`src/rtl/fetch_prefetch_queue_if.sv`:
```
// fetch_prefetch_queue_if: ROM, redirect and decode-side signals of the prefetch queue
interface fetch_prefetch_queue_if #(
    parameter int DEPTH  = 4,
    parameter int ADDR_W = 8,
    parameter int DATA_W = 32
);
    logic                         fetch_en;
    logic [ADDR_W-1:0]            imem_addr;
    logic [DATA_W-1:0]            imem_instr;
    logic                         redirect;
    logic [ADDR_W-1:0]            redirect_target;
    logic                         ID_ready;
    logic                         ID_valid;
    logic [DATA_W-1:0]            ID_instruction;
    logic [ADDR_W-1:0]            ID_PC;
    logic [ADDR_W-1:0]            ID_NextPC;
    logic [$clog2(DEPTH+1)-1:0]   count;
    modport master (
        input  fetch_en, imem_instr, redirect, redirect_target, ID_ready,
        output imem_addr, ID_valid, ID_instruction, ID_PC, ID_NextPC, count
    );
    modport slave (
        output fetch_en, imem_instr, redirect, redirect_target, ID_ready,
        input  imem_addr, ID_valid, ID_instruction, ID_PC, ID_NextPC, count
    );
endinterface

```
`src/rtl/fetch_prefetch_queue.sv`:
```
// fetch_prefetch_queue: sequential fetch into a FWFT queue of {PC, PC+4, instruction} with branch flush
module fetch_prefetch_queue #(
    parameter int DEPTH    = 4,
    parameter int ADDR_W   = 8,
    parameter int DATA_W   = 32,
    parameter int RESET_PC = 0
) (
    input logic Clk,
    input logic Reset,
    fetch_prefetch_queue_if.master bus
);
    localparam int PW = $clog2(DEPTH);
    localparam int CW = $clog2(DEPTH + 1);
    logic [ADDR_W-1:0] fetch_pc;
    logic [PW-1:0]     head, tail;
    logic [CW-1:0]     cnt;
    logic [ADDR_W-1:0] pc_q    [DEPTH];
    logic [DATA_W-1:0] instr_q [DEPTH];
    logic              valid, pop, push;
    assign valid = cnt != '0;
    assign pop   = valid & bus.ID_ready & ~bus.redirect;
    assign push  = bus.fetch_en & ~bus.redirect & ((cnt < CW'(DEPTH)) | pop);
    always_ff @(posedge Clk or negedge Reset)
        if (!Reset) begin
            fetch_pc <= ADDR_W'(RESET_PC);
            head     <= '0;
            tail     <= '0;
            cnt      <= '0;
        end else if (bus.redirect) begin
            fetch_pc <= bus.redirect_target & ~ADDR_W'(3);
            head     <= '0;
            tail     <= '0;
            cnt      <= '0;
        end else begin
            if (push) begin
                tail     <= tail + PW'(1);
                fetch_pc <= fetch_pc + ADDR_W'(4);
            end
            if (pop)
                head <= head + PW'(1);
            cnt <= cnt + CW'(push) - CW'(pop);
        end
    // Entry storage needs no reset: outputs are masked whenever the queue is empty
    always_ff @(posedge Clk)
        if (push) begin
            pc_q[tail]    <= fetch_pc;
            instr_q[tail] <= bus.imem_instr;
        end
    assign bus.imem_addr      = fetch_pc;
    assign bus.count          = cnt;
    assign bus.ID_valid       = valid;
    assign bus.ID_instruction = valid ? instr_q[head] : '0;
    assign bus.ID_PC          = valid ? pc_q[head] : '0;
    assign bus.ID_NextPC      = valid ? pc_q[head] + ADDR_W'(4) : '0;
endmodule

```
`src/flat_wrapper.sv`:
```
// flat-port wrapper written by rule: the top's interface ports become plain ports
module fetch_prefetch_queue_flat 
#(
    parameter int DEPTH    = 4,
    parameter int ADDR_W   = 8,
    parameter int DATA_W   = 32,
    parameter int RESET_PC = 0
)
  (Clk, Reset, bus_fetch_en, bus_imem_instr, bus_redirect, bus_redirect_target, bus_ID_ready, bus_imem_addr, bus_ID_valid, bus_ID_instruction, bus_ID_PC, bus_ID_NextPC, bus_count);
  fetch_prefetch_queue_if #(.DEPTH(DEPTH), .ADDR_W(ADDR_W), .DATA_W(DATA_W)) bus_i ();
  input logic Clk;
  input logic Reset;
  input wire logic [$bits(bus_i.fetch_en)-1:0] bus_fetch_en;
  input wire logic [$bits(bus_i.imem_instr)-1:0] bus_imem_instr;
  input wire logic [$bits(bus_i.redirect)-1:0] bus_redirect;
  input wire logic [$bits(bus_i.redirect_target)-1:0] bus_redirect_target;
  input wire logic [$bits(bus_i.ID_ready)-1:0] bus_ID_ready;
  output wire logic [$bits(bus_i.imem_addr)-1:0] bus_imem_addr;
  output wire logic [$bits(bus_i.ID_valid)-1:0] bus_ID_valid;
  output wire logic [$bits(bus_i.ID_instruction)-1:0] bus_ID_instruction;
  output wire logic [$bits(bus_i.ID_PC)-1:0] bus_ID_PC;
  output wire logic [$bits(bus_i.ID_NextPC)-1:0] bus_ID_NextPC;
  output wire logic [$bits(bus_i.count)-1:0] bus_count;
  assign bus_i.fetch_en = bus_fetch_en;
  assign bus_i.imem_instr = bus_imem_instr;
  assign bus_i.redirect = bus_redirect;
  assign bus_i.redirect_target = bus_redirect_target;
  assign bus_i.ID_ready = bus_ID_ready;
  assign bus_imem_addr = bus_i.imem_addr;
  assign bus_ID_valid = bus_i.ID_valid;
  assign bus_ID_instruction = bus_i.ID_instruction;
  assign bus_ID_PC = bus_i.ID_PC;
  assign bus_ID_NextPC = bus_i.ID_NextPC;
  assign bus_count = bus_i.count;
  fetch_prefetch_queue #(.DEPTH(DEPTH), .ADDR_W(ADDR_W), .DATA_W(DATA_W), .RESET_PC(RESET_PC)) u_core (.Clk(Clk), .Reset(Reset), .bus(bus_i));
endmodule
```
`config.mk`:
```
export PLATFORM = asap7
export DESIGN_NAME = fetch_prefetch_queue_flat
export DESIGN_NICKNAME = d
export VERILOG_FILES = /design/src/rtl/fetch_prefetch_queue_if.sv /design/src/rtl/fetch_prefetch_queue.sv /design/src/flat_wrapper.sv
export SDC_FILE = /design/constraint.sdc
export NUM_CORES = 1
export LEC_CHECK = 0
export ABC_AREA = 1
export ABC_CLOCK_PERIOD_IN_PS = 715
export BUFFER_PORTS_ARGS = -buffer_cell BUFx4_ASAP7_75t_R
export CAP_MARGIN = 25
export CORE_ASPECT_RATIO = 1.4
export CORE_UTILIZATION = 50
export CORNER = TC
export DETAILED_ROUTE_END_ITERATION = 8
export PLACE_DENSITY_LB_ADDON = 0.2
export SETUP_SLACK_MARGIN = 10.0
export SYNTH_ARGS = -nofsm -noshare
export SYNTH_HDL_FRONTEND = slang
export SYNTH_SLANG_ARGS = --single-unit
```
`constraint.sdc`:
```
# times in ps, capacitances in fF
create_clock -name Clk -period 715 [get_ports Clk]
set_clock_uncertainty 10 [all_clocks]
set_input_delay 71.5 -clock Clk [delete_from_list [all_inputs] [get_ports Clk]]
set_output_delay 71.5 -clock Clk [all_outputs]
set_load 2 [all_outputs]
```
`asap7_excerpts/config.mk`:
```
# From asap7/config.mk (excerpt)
# The design's config.mk overrides what is set with ?=.
export DONT_USE_CELLS          = *x1p*_ASAP7* *xp*_ASAP7*
export DONT_USE_CELLS          += SDF* ICG*
export PLACE_DENSITY ?= 0.60
export MIN_ROUTING_LAYER       ?= M2
export MIN_CLK_ROUTING_LAYER   ?= M4
export MAX_ROUTING_LAYER       ?= M7
```
`asap7_excerpts/tech.lef`:
```
# From asap7/lef/asap7_tech_1x_201209.lef (excerpt)
LAYER M1
  TYPE ROUTING ;
  DIRECTION VERTICAL ;
  PITCH 0.036 ;
  WIDTH 0.018 ;
END M1
LAYER M2
  TYPE ROUTING ;
  DIRECTION HORIZONTAL ;
  WIDTH 0.018 ;
  PITCH 0.045 0.036 ;
END M2
LAYER M3
  TYPE ROUTING ;
  DIRECTION VERTICAL ;
  PITCH 0.036 ;
  WIDTH 0.018 ;
END M3
LAYER M4
  TYPE ROUTING ;
  DIRECTION HORIZONTAL ;
  PITCH 0.048 ;
  WIDTH 0.024 ;
END M4
LAYER M5
  TYPE ROUTING ;
  DIRECTION VERTICAL ;
  PITCH 0.048 ;
  WIDTH 0.024 ;
END M5
LAYER M6
  TYPE ROUTING ;
  DIRECTION HORIZONTAL ;
  PITCH 0.064 ;
  WIDTH 0.032 ;
END M6
LAYER M7
  TYPE ROUTING ;
  DIRECTION VERTICAL ;
  PITCH 0.064 ;
  WIDTH 0.032 ;
  TYPE ROUTING ;
  DIRECTION VERTICAL ;
END M7
# From asap7/lef/asap7sc7p5t_28_R_1x_220121a.lef (excerpt)
SITE asap7sc7p5t
  CLASS CORE ;
  SIZE 0.054 BY 0.270 ;
END asap7sc7p5t
```
`asap7_excerpts/setRC.tcl`:
```
# From asap7/setRC.tcl (excerpt)
# kohm/um and fF/um, for estimates until the routed wires are extracted.
set_layer_rc -layer M2 -resistance 4.62311E-02 -capacitance 1.84542E-01
set_layer_rc -layer M3 -resistance 3.63251E-02 -capacitance 1.53955E-01
set_layer_rc -layer M4 -resistance 2.03083E-02 -capacitance 1.89434E-01
set_layer_rc -layer M5 -resistance 1.93005E-02 -capacitance 1.71593E-01
set_layer_rc -layer M6 -resistance 1.18619E-02 -capacitance 1.76146E-01
set_layer_rc -layer M7 -resistance 1.25311E-02 -capacitance 1.47030E-01
set_wire_rc -signal -resistance 3.23151E-02 -capacitance 1.73323E-01
set_wire_rc -clock -resistance 5.13971E-02 -capacitance 1.44549E-01
```
`asap7_excerpts/cells.lib`:
```
/* Excerpt of the cell library that the flow read, with its values unchanged. Cells: for some kinds
   of gate, the type with the most total area after synthesis of the first run. It also covers part
   of the worst setup path after synthesis of the first run. Delay tables are given for some arcs of
   that path, cut to the rows and columns near its slews and loads. Where several tables fit an
   arc's edges, the slowest sets its delay; tables that set no delay on this path are left out.
   Further tables are examples, with their first few index points only. All files have the units and
   conditions of the first. Everything else is left out. */
/* asap7/lib/NLDM/asap7sc7p5t_AO_RVT_TT_nldm_211120.lib.gz */
library (asap7sc7p5t_AO_RVT_TT_nldm_211120) {
  delay_model : table_lookup;
  capacitive_load_unit (1,ff);
  leakage_power_unit : "1pW";
  time_unit : "1ps";
  voltage_unit : "1V";
  nom_temperature : 25;
  nom_voltage : 0.7;
  operating_conditions (PVT_0P7V_25C) {
    process : 1;
    temperature : 25;
    voltage : 0.7;
  }
  lu_table_template (delay_template_7x7_x1) {
    variable_1 : input_net_transition;
    variable_2 : total_output_net_capacitance;
  }
  cell (AO21x1_ASAP7_75t_R) {
    area : 0.08748;
    leakage_power () {
      value : 121.333;
    }
    pin (Y) {
      direction : output;
      function : "(A1 * A2) + (B)";
      max_capacitance : 46.08;
      timing () {
        related_pin : "B";
        timing_sense : positive_unate;
        timing_type : combinational;
        when : "(!A1 * A2)";
        cell_fall (delay_template_7x7_x1) {
          index_1 ("20, 40");
          index_2 ("0.72, 1.44");
          values ( \
            "24.6174, 27.6486", \
            "28.9417, 32.0751" \
          );
        }
      }
    }
    pin (A1) {
      direction : input;
      capacitance : 0.556025;
    }
    pin (A2) {
      direction : input;
      capacitance : 0.57002;
    }
    pin (B) {
      direction : input;
      capacitance : 0.570737;
    }
  }
}
/* asap7/lib/NLDM/asap7sc7p5t_INVBUF_RVT_TT_nldm_220122.lib.gz */
library (asap7sc7p5t_INVBUF_RVT_TT_nldm_211120) {
  lu_table_template (delay_template_7x7_x1) {
    variable_1 : input_net_transition;
    variable_2 : total_output_net_capacitance;
  }
  cell (BUFx2_ASAP7_75t_R) {
    area : 0.0729;
    pin (Y) {
      direction : output;
      function : "A";
      max_capacitance : 92.16;
      timing () {
        related_pin : "A";
        timing_sense : positive_unate;
        timing_type : combinational;
        cell_fall (delay_template_7x7_x1) {
          index_1 ("10, 20");
          index_2 ("5.76, 11.52");
          values ( \
            "28.4881, 38.1668", \
            "32.0155, 41.7962" \
          );
        }
      }
    }
    pin (A) {
      direction : input;
      capacitance : 0.534279;
    }
  }
  cell (INVx1_ASAP7_75t_R) {
    area : 0.04374;
    pin (Y) {
      direction : output;
      function : "!A";
      max_capacitance : 46.08;
      timing () {
        related_pin : "A";
        timing_sense : negative_unate;
        timing_type : combinational;
        cell_fall (delay_template_7x7_x1) {
          index_1 ("20, 40, 80, 160");
          index_2 ("1.44, 2.88, 5.76, 11.52");
          values ( \
            "13.3743, 18.4017, 27.697, 46.399", \
            "17.8226, 24.5832, 35.049, 53.655", \
            "23.7179, 33.1966, 47.1425, 68.0362", \
            "31.2389, 44.3655, 63.7283, 92.1292" \
          );
        }
      }
    }
    pin (A) {
      direction : input;
      capacitance : 0.619928;
    }
  }
}
/* asap7/lib/NLDM/asap7sc7p5t_OA_RVT_TT_nldm_211120.lib.gz */
library (asap7sc7p5t_OA_RVT_TT_nldm_211120) {
  lu_table_template (delay_template_7x7_x1) {
    variable_1 : input_net_transition;
    variable_2 : total_output_net_capacitance;
  }
  power_lut_template (power_template_7x7_x1) {
    variable_1 : input_transition_time;
    variable_2 : total_output_net_capacitance;
  }
  cell (OA21x2_ASAP7_75t_R) {
    area : 0.10206;
    leakage_power () {
      value : 177.822;
    }
    pin (Y) {
      direction : output;
      function : "(A1 * B) + (A2 * B)";
      max_capacitance : 92.16;
      internal_power () {
        related_pin : "B";
        when : "(!A1 * A2)";
        rise_power (power_template_7x7_x1) {
          index_1 ("5, 10");
          index_2 ("1.44, 2.88");
          values ( \
            "0.171632, 0.179926", \
            "0.167973, 0.176017" \
          );
        }
      }
    }
    pin (A1) {
      direction : input;
      capacitance : 0.554684;
    }
    pin (A2) {
      direction : input;
      capacitance : 0.584891;
    }
    pin (B) {
      direction : input;
      capacitance : 0.572654;
    }
  }
  cell (OAI22x1_ASAP7_75t_R) {
    area : 0.1458;
    pin (Y) {
      direction : output;
      function : "(!A1 * !A2) + (!B1 * !B2)";
      max_capacitance : 46.08;
      timing () {
        related_pin : "B1";
        timing_sense : negative_unate;
        timing_type : combinational;
        when : "(A1 * A2 * !B2)";
        cell_rise (delay_template_7x7_x1) {
          index_1 ("10, 20");
          index_2 ("2.88, 5.76");
          values ( \
            "21.9972, 33.1611", \
            "24.6691, 35.9012" \
          );
        }
      }
    }
    pin (A1) {
      direction : input;
      capacitance : 1.07027;
    }
    pin (A2) {
      direction : input;
      capacitance : 1.2082;
    }
    pin (B1) {
      direction : input;
      capacitance : 0.978748;
    }
    pin (B2) {
      direction : input;
      capacitance : 1.12179;
    }
  }
}
/* asap7/lib/NLDM/asap7sc7p5t_SEQ_RVT_TT_nldm_220123.lib */
library (asap7sc7p5t_SEQ_RVT_TT_nldm_220123) {
  lu_table_template (delay_template_7x7) {
    variable_1 : input_net_transition;
    variable_2 : total_output_net_capacitance;
  }
  power_lut_template (passive_power_template_7x1) {
    variable_1 : input_transition_time;
  }
  cell (DFFASRHQNx1_ASAP7_75t_R) {
    area : 0.37908;
    pin (QN) {
      direction : output;
      function : "IQN";
      max_capacitance : 46.08;
      timing () {
        related_pin : "CLK";
        timing_sense : non_unate;
        timing_type : rising_edge;
        cell_fall (delay_template_7x7) {
          index_1 ("5, 10");
          index_2 ("0.72, 1.44");
          values ( \
            "52.3163, 58.133", \
            "54.0278, 59.8579" \
          );
        }
      }
    }
    pin (CLK) {
      direction : input;
      capacitance : 0.462899;
    }
    pin (D) {
      direction : input;
      capacitance : 0.561679;
    }
    pin (RESETN) {
      direction : input;
      capacitance : 0.73979;
    }
    pin (SETN) {
      direction : input;
      capacitance : 1.07945;
    }
    ff (IQN,IQNN) {
      clear : "!SETN";
      clocked_on : "CLK";
      next_state : "!D";
      preset : "!RESETN";
    }
  }
  cell (DFFHQNx1_ASAP7_75t_R) {
    area : 0.2916;
    leakage_power () {
      value : 229.737;
    }
    pin (QN) {
      direction : output;
      function : "IQN";
      max_capacitance : 46.08;
    }
    pin (CLK) {
      direction : input;
      capacitance : 0.474736;
      internal_power () {
        when : "(!D * !QN)";
        fall_power (passive_power_template_7x1) {
          index_1 ("5, 10");
          values ( \
            "0.573837, 0.570405" \
          );
        }
      }
    }
    pin (D) {
      direction : input;
      capacitance : 0.558822;
    }
    ff (IQN,IQNN) {
      clocked_on : "CLK";
      next_state : "!D";
    }
  }
}
/* asap7/lib/NLDM/asap7sc7p5t_SIMPLE_RVT_TT_nldm_211120.lib.gz */
library (asap7sc7p5t_SIMPLE_RVT_TT_nldm_211120) {
  lu_table_template (delay_template_7x7_x1) {
    variable_1 : input_net_transition;
    variable_2 : total_output_net_capacitance;
  }
  cell (NAND2x1_ASAP7_75t_R) {
    area : 0.08748;
    leakage_power () {
      value : 91.2355;
    }
    pin (Y) {
      direction : output;
      function : "(!A) + (!B)";
      max_capacitance : 46.08;
    }
    pin (A) {
      direction : input;
      capacitance : 0.990183;
    }
    pin (B) {
      direction : input;
      capacitance : 0.990331;
    }
  }
  cell (NOR2x2_ASAP7_75t_R) {
    area : 0.1458;
    pin (Y) {
      direction : output;
      function : "(!A * !B)";
      max_capacitance : 92.16;
      timing () {
        related_pin : "B";
        timing_sense : negative_unate;
        timing_type : combinational;
        cell_fall (delay_template_7x7_x1) {
          index_1 ("10, 20, 40");
          index_2 ("1.44, 2.88, 5.76");
          values ( \
            "9.17407, 11.6296, 16.5004", \
            "11.8038, 14.945, 20.0166", \
            "15.4181, 19.7415, 26.3428" \
          );
        }
      }
    }
    pin (A) {
      direction : input;
      capacitance : 1.93079;
    }
    pin (B) {
      direction : input;
      capacitance : 2.05083;
    }
  }
  cell (XOR2x2_ASAP7_75t_R) {
    area : 0.16038;
    pin (Y) {
      direction : output;
      function : "(A * !B) + (!A * B)";
      max_capacitance : 92.16;
      timing () {
        related_pin : "B";
        timing_sense : negative_unate;
        timing_type : combinational;
        when : "A";
        cell_rise (delay_template_7x7_x1) {
          index_1 ("10, 20, 40");
          index_2 ("1.44, 2.88");
          values ( \
            "34.2749, 38.0655", \
            "37.7394, 41.5295", \
            "43.6157, 47.4716" \
          );
        }
      }
    }
    pin (A) {
      direction : input;
      capacitance : 0.920837;
    }
    pin (B) {
      direction : input;
      capacitance : 0.972031;
    }
  }
}
```
Word-level counts from Yosys, hierarchy flattened
Memories as Yosys holds them, arrays and structs flattened. Index checks and enable logic that the tools add are counted.

Output and inout port bits: 60. Bits in writable memories: 160. Register bits after elaboration: 15. Memories: 2. Input port bits: 45.

Memory list: u_core.instr_q (depth 4, width 32, read ports 1, clocked after Yosys merged registers in 0, write ports 1, RTL line fetch_prefetch_queue.sv:18) `logic [DATA_W-1:0] instr_q [DEPTH];`; u_core.pc_q (depth 4, width 8, read ports 1, clocked after Yosys merged registers in 0, write ports 1, RTL line fetch_prefetch_queue.sv:17) `logic [ADDR_W-1:0] pc_q [DEPTH];`.

Multiplexer cells: 12. Order comparisons: 1. Bitwise gates (word level): 6. Add/subtract/negate cells: 6. Reduce and logical (&&, ||, !) cells: 3.

Operators with widths (count): 32-bit two-way mux (1); 8-bit two-way mux (4); 8-bit by 3-bit adder with 8-bit output (second input constant) (2); 2-bit two-way mux (4); 2-bit by 1-bit adder with 2-bit output (second input constant) (2); 1-bit bitwise AND (4); 2-bit nonzero test (2); 3-bit by 1-bit adder with 3-bit output (1); 3-bit < comparator (second input constant) (1); 3-bit two-way mux (1); 3-bit nonzero test (1); 3-bit by 1-bit subtractor with 3-bit output (1); 1-bit two-way mux (2); 1-bit inverter (1); 1-bit bitwise OR (1).

Longest topological paths before layout
Gate-level depths: netlist of the first run.

Depth in word-level cells: 8. Mapped depth: 10. Gate-level depth less buffers: 8.

Least setup slack after synthesis of the first run
No wires, ideal clock.

Kind: reg2out. From: register u_core.head[1]. To: output bus_ID_NextPC[5]. Data arrival time: 244.9 ps. Stages on the path, launching flop included: 8. Path buffers: 2. Setup slack: 388.6 ps. Required time: 633.5 ps. Path through: DFFASRHQNx1 -> BUFx6f -> BUFx2 -> AO21x1 -> OAI22x1 -> INVx1 -> XOR2x2 -> NOR2x2.

Word-level cells in the longest chain between the ends: 3.

Ends and longest elaborated chain: start: declaration (RTL line fetch_prefetch_queue.sv:15) `logic [PW-1:0] head, tail;`; start signal: assignment (RTL line fetch_prefetch_queue.sv:40) `head <= head + PW'(1);`; memory read 4 x 8 bit; 8-bit by 3-bit adder with 8-bit output (RTL line fetch_prefetch_queue.sv:54) `assign bus.ID_NextPC = valid ? pc_q[head] + ADDR_W'(4) : '0;`; 8-bit two-way mux (RTL line fetch_prefetch_queue.sv:54); end: declaration (RTL line flat_wrapper.sv:22) `output wire logic [$bits(bus_i.ID_NextPC)-1:0] bus_ID_NextPC;`.

Every way passes these cells.

Final worst setup path of the first run
From: register u_core.head[0]. To: output bus_ID_NextPC[6].

The elaborated chain is that of the path after synthesis.

Use of the excerpt's cells after synthesis of the first run
Cells by type: DFFHQNx1 (count 152, area of all instances 44.323 um^2); OA21x2 (count 147, area of all instances 15.003 um^2); NAND2x1 (count 156, area of all instances 13.647 um^2); AO21x1 (count 148, area of all instances 12.947 um^2); DFFASRHQNx1 (count 13, area of all instances 4.928 um^2); BUFx2 (count 39, area of all instances 2.843 um^2); INVx1 (count 31, area of all instances 1.356 um^2); XOR2x2 (count 5, area of all instances 0.802 um^2); NOR2x2 (count 2, area of all instances 0.292 um^2); OAI22x1 (count 2, area of all instances 0.292 um^2); types not in the excerpt (24) (count 151, area of all instances 16.680 um^2); total (count 846, area of all instances 113.112 um^2).

Slew, load and delay along the worst setup path after synthesis of the first run
No wires, ideal clock.

Kind: reg2out. Launch clock arrival: 0.0 ps.

Arc by arc: DFFASRHQNx1 (timing arc CLK -> QN, edges rise -> fall, slew at the input 0.0 ps, fanout 1, load 1.20 fF, arc delay 54.5 ps, arrival at the output 54.5 ps); BUFx6f (timing arc A -> Y, edges fall -> fall, slew at the input 25.6 ps, fanout 5, load 6.05 fF, arc delay 25.4 ps, arrival at the output 79.9 ps); BUFx2 (timing arc A -> Y, edges fall -> fall, slew at the input 12.0 ps, fanout 10, load 6.16 fF, arc delay 29.9 ps, arrival at the output 109.7 ps); AO21x1 (timing arc B -> Y, edges fall -> fall, slew at the input 24.9 ps, fanout 1, load 0.98 fF, arc delay 26.8 ps, arrival at the output 136.5 ps); OAI22x1 (timing arc B1 -> Y, edges fall -> rise, slew at the input 11.8 ps, fanout 4, load 3.93 fF, arc delay 26.5 ps, arrival at the output 163.1 ps); INVx1 (timing arc A -> Y, edges rise -> fall, slew at the input 46.1 ps, fanout 3, load 3.26 fF, arc delay 27.4 ps, arrival at the output 190.4 ps); XOR2x2 (timing arc B -> Y, edges fall -> rise, slew at the input 31.5 ps, fanout 1, load 2.05 fF, arc delay 42.8 ps, arrival at the output 233.2 ps); NOR2x2 (timing arc B -> Y, edges rise -> fall, slew at the input 15.6 ps, fanout 1, load 2.00 fF, arc delay 11.8 ps, arrival at the output 244.9 ps).

Data arrival time: 244.9 ps. Required time: 633.5 ps. Setup slack: 388.6 ps.

==> results of run 1 <==
[sequential cells by signal (all words and copies together), names as in the netlist]
name / cells
u_core.instr_q: 128
u_core.bus.count: 3
u_core.head: 2
u_core.bus.imem_addr: 6
u_core.tail: 2
u_core.pc_q: 24
[layer usage]
metal  GRT usage (%)  vias to the layer above
M7                 0                        -
M3              17.7                      279
M6                 0                        0
M1                 -                     2946
M2              19.7                     4004
M4              2.81                       74
M5              2.49                        0
[area by class of cell]
type | instances | area, um^2
multi-input cells | 575 | 55.5
clock buffers | 24 | 4.46
clock inverters | 7 | 0.539
well taps | 130 | 3.79
flip-flops and latches | 165 | 49.3
repair buffers | 108 | 11.3
tie cells | 19 | 0.831
inverters | 34 | 1.60
fillers | 1227 | 94.5
[timing repair]
action | 4_1_cts | 5_1_grt
endpoints found under the hold margin | 13 | 1
resized for setup | 0 | 0
setup endpoints to repair | 0 | 0
hold buffers | 2 | 1
[report_power, final]
part	internal, mW	switching (mW)	leakage (nW)	total [mW]
Sequential	0.394	0.0501	36.3	0.444
Clock	0.131	0.100	7.12	0.231
Combinational	0.170	0.126	68.0	0.296
[cells by family (layout without fill, tap and decap cells)]
logic type,count (synthesis),count (layout),synth area share (%)
AOI/OAI and AO/OA,349,349,30.5
and+or+nand+nor,220,220,17.7
DFF,165,165,43.5
buffers and inverters,104,173,7.28
xor gates and xnor gates,5,5,0.709
other,2,19,0.0773
adders and majority gates,1,1,0.180
[metrics by stage]
step	cells	util, %	instance area [um^2]	setup slack, ps
floorplan	863	-	114	389
global placement	1027	54.8	122	265
detailed placement	1028	55.0	122	265
CTS	1061	57.4	127	170
global route	1062	57.4	127	149
finish	1062	57.4	127	174
[synth_stat cells, types with 3 or more instances]
cell type | count | share of area (%)
AND2x2 | 9 | 0.70
AO21x1 | 148 | 11
INVx1 | 31 | 1.2
OAI21x1 | 9 | 0.93
BUFx12f | 3 | 0.70
AOI21x1 | 36 | 3.7
OR3x1 | 4 | 0.31
OA21x2 | 147 | 13
BUFx3 | 18 | 1.4
AND3x1 | 6 | 0.46
XOR2x2 | 5 | 0.71
BUFx2 | 39 | 2.5
DFFASRHQNx1 | 13 | 4.4
NOR2x1 | 34 | 2.6
DFFHQNx1 | 152 | 39
BUFx6f | 9 | 1.2
NAND2x1 | 156 | 12
NAND2x2 | 3 | 0.39
[worst paths after layout]
path	to	slack, ps	from	cells past startpoint
max in group asynchronous	u_core.bus.imem_addr[5]$_DFFE_PN0P_	655	Reset	3
min reg2reg	u_core.instr_q[2][27]$_DFFE_PP_	55	u_core.instr_q[2][27]$_DFFE_PP_	2
min	u_core.instr_q[1][25]$_DFFE_PP_	9	bus_imem_instr[25]	2
max	bus_ID_NextPC[6]	174	u_core.head[0]$_DFFE_PN0P_	9
min in group asynchronous	u_core.bus.count[2]$_DFF_PN0_	14	Reset	3
max reg2reg	u_core.instr_q[3][11]$_DFFE_PP_	326	u_core.bus.count[2]$_DFF_PN0_	6
==> flow_summary.json, run 1 <==
{
  "netlist_instances": 846,
  "post_drt_wl_per_cell_um": 1.89,
  "cts_buffer_depth": 2,
  "worstPathRequired_ps": 634,
  "postCtsSetupBuffers": 0,
  "layout_common_cells": "156 x NAND2x1, 152 x DFFHQNx1, 148 x AO21x1, 147 x OA21x2, 97 x BUFx4",
  "ys_seq_area_share_pct": 43.5,
  "grt_pass1_vias": 7031,
  "rows": 65,
  "post-dp-hpwl_mm": 1.22,
  "max_stage_delay_ps": 104,
  "dr_wl_m4_um": 139,
  "cp_top_family": "buffers and inverters",
  "worst_slew_pin_slew_ps": 211,
  "netlist-cell-type-count": 34,
  "crit_type": "reg -> out",
  "die_h_um": 19.8,
  "cts.sinks": 165,
  "fin_hold_ws_ps": 8.53,
  "cts_buffers": 17,
  "crit_arrival_ps": 460,
  "layout.nets": 966,
  "final_common_cell": "NAND2x1",
  "top_layer_used": "M5",
  "clkLatencyLatePin_ps": 86,
  "vias_per_cell": 6.88,
  "worstSetupStartpointType": "flip-flop",
  "power_density_mw_per_mm2": 7630,
  "tns_ps": 0,
  "final_hold_viol_count": 0,
  "netlist_area_um2": 113,
  "drc": 0,
  "hp-class": "in -> reg",
  "coreArea_um2": 222,
  "ant_nets": 0,
  "portBuffers": 96,
  "grt_start_max_net_pins": 79,
  "synth_ff_type": "DFFHQNx1",
  "drtIter0Drc": 123,
  "routed-via-count": 7303,
  "drv_cap": 0,
  "grt.overflow.total": 0,
  "fmax_ghz": 1.85,
  "yosys_warnings": 1,
  "critPathCaptureType": "output pin",
  "grt_usage_pct": 8.74,
  "finalSetupViolations": 0,
  "path_common_cell": "NOR2x1",
  "die_w_um": 14.7,
  "period_share_pct": 75.7,
  "crit_slowest_cell": "BUFx3",
  "synthToLayoutAreaGrowth_pct": 12.5,
  "path_max_fanout": 77,
  "ys_async_sr_fraction_pct": 7.88,
  "slew_headroom_pct": 33.9,
  "avgSynthCellArea_um2": 0.134,
  "totalPowerFinal_mw": 0.971,
  "pin_count": 105,
  "path_clk_slew_ps": 16,
  "wl_m3_um": 995,
  "routed_wl_mm": 2.00,
  "critPathBufInv": 2,
  "cts_tree": "built",
  "dieArea_um2": 291,
  "ir_drop_mv": 2.39,
  "final.min_clock_period_ps": 541,
  "wl_m2_um": 808,
  "p_leak_nw": 111,
  "first_pass_iters": 3,
  "grt_pass1_wl_mm": 3.27,
  "ys_ff_latch": 165,
  "globalplace.congestion": 0.525,
  "rsz0062_at_grt": "no",
  "cts_root_buffer": "BUFx4",
  "outcome": "completed",
  "finalMaxSlewViolations": 0,
  "crit_chain": "BUFx3, OAI21x1, NOR2x1, NOR2x1, NAND2x1, NOR2x1, NAND3x1, AOI21x1, BUFx4",
  "drive_gt1_share_pct": 33.4,
  "n_antenna_cell": 0,
  "htree_levels": 4,
  "start_util_pct": 51.0
}
Note: power is estimated with default switching activity, not from simulation.
==> run 2, diff against run 1 <==
--- a/config.mk
+++ b/config.mk
@@ -6,7 +6,7 @@
 export NUM_CORES = 1
 export LEC_CHECK = 0
 export ABC_AREA = 1
-export ABC_CLOCK_PERIOD_IN_PS = 715
+export ABC_CLOCK_PERIOD_IN_PS = 460
 export BUFFER_PORTS_ARGS = -buffer_cell BUFx4_ASAP7_75t_R
 export CAP_MARGIN = 25
 export CORE_ASPECT_RATIO = 1.4
==> constraint.sdc (replaced) <==
# times in ps, capacitances in fF
create_clock -name Clk -period 460 [get_ports Clk]
set_clock_uncertainty 10 [all_clocks]
set_input_delay 46 -clock Clk [delete_from_list [all_inputs] [get_ports Clk]]
set_output_delay 46 -clock Clk [all_outputs]
set_load 2 [all_outputs]
==> flow_summary.json, run 2 (synthesis gave the netlist of run 1 again) <==
{
  "outcome": "completed",
  "routed_wl_mm": 2.17,
  "ant_nets": 0,
  "layout.nets": 1058,
  "routed-via-count": 7803,
  "rows": 65,
  "fmax_ghz": 2.30,
  "path_clk_slew_ps": 16,
  "clkLatencyLatePin_ps": 86,
  "first_pass_iters": 2,
  "post-dp-hpwl_mm": 1.22,
  "dpl_worst_slack_ps": 82.4,
  "drv_cap": 0,
  "final_hold_viol_count": 0,
  "cts_tree": "built",
  "post_drt_wl_per_cell_um": 1.88,
  "drc": 0,
  "slew_headroom_pct": 43.8,
  "drtIter0Drc": 84,
  "die_h_um": 19.8,
  "layout_common_cells": "156 x NAND2x1, 152 x DFFHQNx1, 148 x AO21x1, 147 x OA21x2, 100 x BUFx4",
  "final.min_clock_period_ps": 434,
  "finalMaxSlewViolations": 0,
  "vias_per_cell": 6.76,
  "hold_depth": 5,
  "portBuffers": 96,
  "grt_pass1_wl_mm": 3.48,
  "rr_worst_depth": 6,
  "cts_root_buffer": "BUFx4",
  "pin_count": 105,
  "finalSetupViolations": 0,
  "layout_setup_ws_ps": 25.8,
  "worstSetupStartpointType": "flip-flop",
  "crit_arrival_ps": 378,
  "hp-class": "in -> reg",
  "synthToLayoutAreaGrowth_pct": 19.6,
  "p_leak_nw": 120,
  "tns_ps": 0,
  "crit_type": "reg -> out",
  "critPathCaptureType": "output pin",
  "final_common_cell": "NAND2x1",
  "grt_usage_pct": 9.34,
  "largest_register_ffs": 128,
  "n_antenna_cell": 0,
  "worstPathRequired_ps": 404,
  "rsz0062_at_grt": "yes",
  "utilization_pct": 61.0,
  "ir_drop_mv": 3.31,
  "dieArea_um2": 291,
  "cts_buffers": 17,
  "power_density_mw_per_mm2": 11300,
  "cts.sinks": 165,
  "globalplace.congestion": 0.520,
  "grt_pass1_vias": 7455,
  "worst_slew_pin_slew_ps": 180,
  "grt_start_max_net_pins": 77,
  "htree_levels": 4,
  "instances_no_fill": 1155,
  "drive_gt1_share_pct": 39.4,
  "coreArea_um2": 222,
  "start_util_pct": 51.0,
  "die_w_um": 14.7,
  "path_max_fanout": 20,
  "grt.overflow.total": 0,
  "dpl.cell_count": 1031,
  "cts_buffer_depth": 2,
  "regMostFlops": "u_core.instr_q",
  "period_share_pct": 94.4
}
run 2: cell count changes in the layout (fill, tap and decap cells not counted), moves of 3 or more:
| cell | change |
|---|---|
| BUFx4 | +3 |
| BUFx6f | +4 |
| BUFx2 | +76 |
| INVx3 | -4 |
| INVx4 | +3 |
| BUFx3 | +3 |
| INVx2 | +3 |
run 2: what timing repair did:
action                                  in CTS  in global routing
setup buffers                                2                  3
gates cloned                                 3                  3
gates resized for setup                      8                  3
endpoints found under the setup margin       3                  4
hold buffers                                76                  5
hold endpoints to repair                   151                 20
pin swaps                                    0                  0
run 2: metrics by stage:
step	area (um^2)	hold WS [ps]	total power, mW
after floorplan	114	14.8	1.08
after global placement	122	42.2	1.16
after detailed placement	122	42.1	1.16
after CTS	134	0.00363	1.53
after global routing	135	1.83	1.58
final	135	6.33	1.53
run 2: critical path, stage by stage (launching register included):
cell and delay, ps:
DFFASRHQNx1 57, BUFx3 28, BUFx12 34, OAI21x1 18, NOR2x1 13, NOR2x1 33, NAND3x2 21, XOR2x2 40
NOR2x2 9, BUFx4 32
run 2: area by class of cell:
class,instances,area [um^2]
tie cells,19,0.831
clock inverters,11,1.92
repair buffers,197,18.1
multi-input cells,575,55.5
fillers,1214,86.5
inverters,34,1.63
flip-flops and latches,165,49.3
repair inverters,3,0.175
well taps,130,3.79
clock buffers,21,3.99
run 2: power breakdown:
| part | internal (mW) | leakage (nW) | total, mW | switching, mW |
|---|---|---|---|---|
| logic | 0.274 | 76.4 | 0.476 | 0.201 |
| registers | 0.612 | 36.3 | 0.690 | 0.0776 |
| clock network | 0.191 | 7.19 | 0.364 | 0.173 |
| total | 1.08 | 120 | 1.53 | 0.452 |
run 2: path summary, 6_finish.rpt:
kind | from | end | slack, ps
setup / recovery | u_core.head[0]$_DFFE_PN0P_ | bus_ID_NextPC[5] | 26
hold / removal | bus_ID_ready | u_core.head[0]$_DFFE_PN0P_ | 6
setup reg to reg | u_core.bus.count[2]$_DFF_PN0_ | u_core.instr_q[0][13]$_DFFE_PP_ | 125
hold reg to reg | u_core.instr_q[2][16]$_DFFE_PP_ | u_core.instr_q[2][16]$_DFFE_PP_ | 55
max in group asynchronous | Reset | u_core.head[1]$_DFFE_PN0P_ | 394
min in group asynchronous | Reset | u_core.tail[0]$_DFFE_PN0P_ | 21
run 2: metal layers:
metal	vias up	wire length (um)	track usage [%]
M7	-	0	0
M6	0	0	0
M5	0	69	2.78
M4	70	149	2.79
M3	314	1080	19.2
M2	4288	864	20.7
M1	3131	-	-
==> run 3, diff against run 2 <==
--- a/config.mk
+++ b/config.mk
@@ -5,7 +5,6 @@
 export SDC_FILE = /design/constraint.sdc
 export NUM_CORES = 1
 export LEC_CHECK = 0
-export ABC_AREA = 1
 export ABC_CLOCK_PERIOD_IN_PS = 460
 export BUFFER_PORTS_ARGS = -buffer_cell BUFx4_ASAP7_75t_R
 export CAP_MARGIN = 25
@@ -13,6 +12,7 @@
 export CORE_UTILIZATION = 50
 export CORNER = TC
 export DETAILED_ROUTE_END_ITERATION = 8
+export MAX_ROUTING_LAYER = M5
 export PLACE_DENSITY_LB_ADDON = 0.2
 export SETUP_SLACK_MARGIN = 10.0
 export SYNTH_ARGS = -nofsm -noshare
==> flow_summary.json, run 3 <==
{
  "globalplace.congestion": 0.569,
  "fmax_ghz": 2.17,
  "rsz0062_at_grt": "no",
  "power_frac_clock_pct": 15.6,
  "power_density_mw_per_mm2": 17400,
  "yosys_warnings": 1,
  "period_share_pct": 100,
  "synth_top_area_share_pct": 39.0,
  "p_leak_nw": 119,
  "routed-via-count": 7733,
  "netlist_instances": 895,
  "hp-class": "in -> reg",
  "violations": "setup timing",
  "ys_ff_latch": 165,
  "p_comb_share_pct": 48.2,
  "synthToLayoutAreaGrowth_pct": 18.7,
  "drtIter0Drc": 158,
  "synth_top_cells_by_count": "152 x DFFHQNx1, 135 x AO21x1, 105 x NAND2x1",
  "cts_buffers": 17,
  "path_clk_slew_ps": 21,
  "synth_area_leaders": "DFFHQNx1 39%, AO21x1 10%, NAND2x1 8.1%, OA211x2 7.6%, OA21x2 5.7%",
  "worstPathRequired_ps": 404,
  "grt_pass1_wl_mm": 3.42,
  "coreArea_um2": 223,
  "portBuffers": 96,
  "final.min_clock_period_ps": 461,
  "avgSynthCellArea_um2": 0.127,
  "clkLatencyLatePin_ps": 86,
  "dpl_worst_slack_ps": 97.2,
  "wl_m2_um": 821,
  "netlist-cell-type-count": 36,
  "ir_drop_mv": 5.31,
  "internal-power_mw": 1.57,
  "pin_count": 105,
  "path_max_fanout": 108,
  "ys_seq_area_share_pct": 43.3,
  "outcome": "finished with violations",
  "regMostFlops": "u_core.instr_q",
  "cts.sinks": 165,
  "fillers": 1248,
  "switching_power_mw": 0.775,
  "grt_usage_pct": 12.0,
  "layout_setup_ws_ps": -0.702,
  "worstSetupStartpointType": "flip-flop",
  "netlist_area_um2": 114,
  "synth_largest_area_cell": "DFFHQNx1",
  "ys_async_sr_fraction_pct": 7.88,
  "switching_share_pct": 33.0,
  "crit_arrival_ps": 405,
  "synth_most_common_cell": "DFFHQNx1",
  "htree_levels": 4,
  "routed_wl_mm": 2.13,
  "dieArea_um2": 293,
  "final_common_cell": "DFFHQNx1",
  "post-dp-hpwl_mm": 1.28,
  "finalMaxSlewViolations": 0,
  "cts_buffer_depth": 2,
  "totalPowerFinal_mw": 2.35,
  "slew_headroom_pct": 32.0,
  "start_util_pct": 51.1,
  "finalSetupViolations": 1,
  "layout_common_cells": "152 x DFFHQNx1, 135 x AO21x1, 105 x NAND2x1, 98 x BUFx4, 87 x INVx1",
  "regArea_um2": 49.3,
  "crit_type": "reg -> out",
  "worst_slew_pin_slew_ps": 217,
  "die_w_um": 14.7,
  "largest_register_ffs": 128,
  "drv_cap": 0,
  "drc": 0,
  "final_hold_viol_count": 0,
  "grt_pass1_vias": 7456,
  "layout.nets": 1097,
  "first_pass_iters": 3,
  "wl_m3_mm": 1.09,
  "dr_wl_m4_um": 142,
  "cts_tree": "built",
  "multi_input_area_um2": 54.0,
  "n_antenna_cell": 0,
  "drive_gt1_share_pct": 43.0,
  "grt.overflow.total": 0,
  "cts_root_buffer": "BUFx4",
  "grt_start_max_net_pins": 109,
  "post_drt_wl_per_cell_um": 1.78,
  "die_h_um": 19.8,
  "critPathCaptureType": "output pin",
  "rows": 65,
  "synth_ff_type": "DFFHQNx1",
  "power_frac_seq_pct": 36.2,
  "ant_nets": 0,
  "vias_per_cell": 6.48
}
## run 3: changes by cell type in the layout (fill, tap and decap cells not counted), moves of 6 or more
cell	previous run	this run
INVx5	2	10
INVx1	31	87
AND2x2	9	74
OR2x2	0	7
XNOR2x2	0	6
OAI21x1	9	3
NOR2x1	34	72
NAND2x1	156	105
OA21x2	147	64
AOI21x1	36	1
OA211x2	2	74
AO21x1	148	135
## run 3: worst max-delay path: stages (launching register included)
cell and delay, ps:
DFFASRHQNx1 66, BUFx3 28, BUFx8 42, NAND2x1 42, OA211x2 33, OA21x2 25
BUFx4 25
## run 3: cell families (layout without fill, tap and decap cells)
logic type	after synthesis	in the layout	synth area share (%)
AOI/OAI and AO/OA	279	279	24.4
and+or+nand+nor	278	278	21.7
DFF	165	165	43.3
buffers and inverters	161	313	9.10
xor gates and xnor gates	8	8	1.14
adders and majority gates	2	2	0.295
other	2	19	0.0769
## run 3: worst paths after layout
path                                          startpoint                            end  depth (start not counted)  slack (ps)
max                           u_core.head[0]$_DFFE_PN0P_         bus_ID_instruction[26]                          6        -0.7
min                                         bus_fetch_en     u_core.tail[0]$_DFFE_PN0P_                          4           8
max reg2reg                u_core.bus.count[2]$_DFF_PN0_  u_core.bus.count[1]$_DFF_PN0_                          7         120
min reg2reg                  u_core.pc_q[1][6]$_DFFE_PP_    u_core.pc_q[1][6]$_DFFE_PP_                          2          56
max in group asynchronous                          Reset     u_core.head[1]$_DFFE_PN0P_                          5         394
min in group asynchronous                          Reset     u_core.tail[0]$_DFFE_PN0P_                          5          18
## run 3: per-layer routing
| layer | global-route usage, % | vias up | part of all wire [%] |
|---|---|---|---|
| M1 | - | 3208 | - |
| M2 | 19.4 | 4142 | 39 |
| M3 | 19.9 | 304 | 51 |
| M4 | 2.15 | 79 | 6.7 |
| M5 | 3.02 | 0 | 3.7 |
| M6 | - | 0 | 0 |
| M7 | - | - | 0 |
## run 3: power by group through the flow
stage	combinational, mW	sequential, mW	clock [mW]
2_1_floorplan	0.911	0.858	0
3_3_place_gp	1.11	0.865	0
3_5_place_dp	1.11	0.866	0
4_1_cts	1.14	0.850	0.371
5_1_grt	1.19	0.859	0.383
6_report	1.13	0.849	0.367
## run 3: final cells by class
type,instances,area share (%)
multi-input combinational,567,40.0
sequential,165,36.5
timing repair buffer,192,13.0
inverter,89,2.92
tap,130,2.81
clock buffer,19,2.80
clock inverter,13,1.30
tie,19,0.616
## run 3: stage by stage
step / setup TNS [ps] / hold WS [ps] / cells / area (um^2) / util [%]
final: -0.702 / 8.02 / 1194 / 135 / 60.6
after detailed placement: 0 / 41.9 / 1078 / 123 / 55.2
after global routing: 0 / 4.01 / 1194 / 135 / 60.6
after floorplan: 0 / 14.8 / 912 / 114 / -
after global placement: 0 / 41.7 / 1078 / 123 / 55.2
after CTS: 0 / 0.281 / 1192 / 135 / 60.5
## run 3: repair_timing
action,in CTS,in global routing
hold endpoints to repair,148,10
resized for setup,5,5
hold buffers,80,2
cloned,1,0
setup endpoints to repair,2,3
setup buffers,1,0
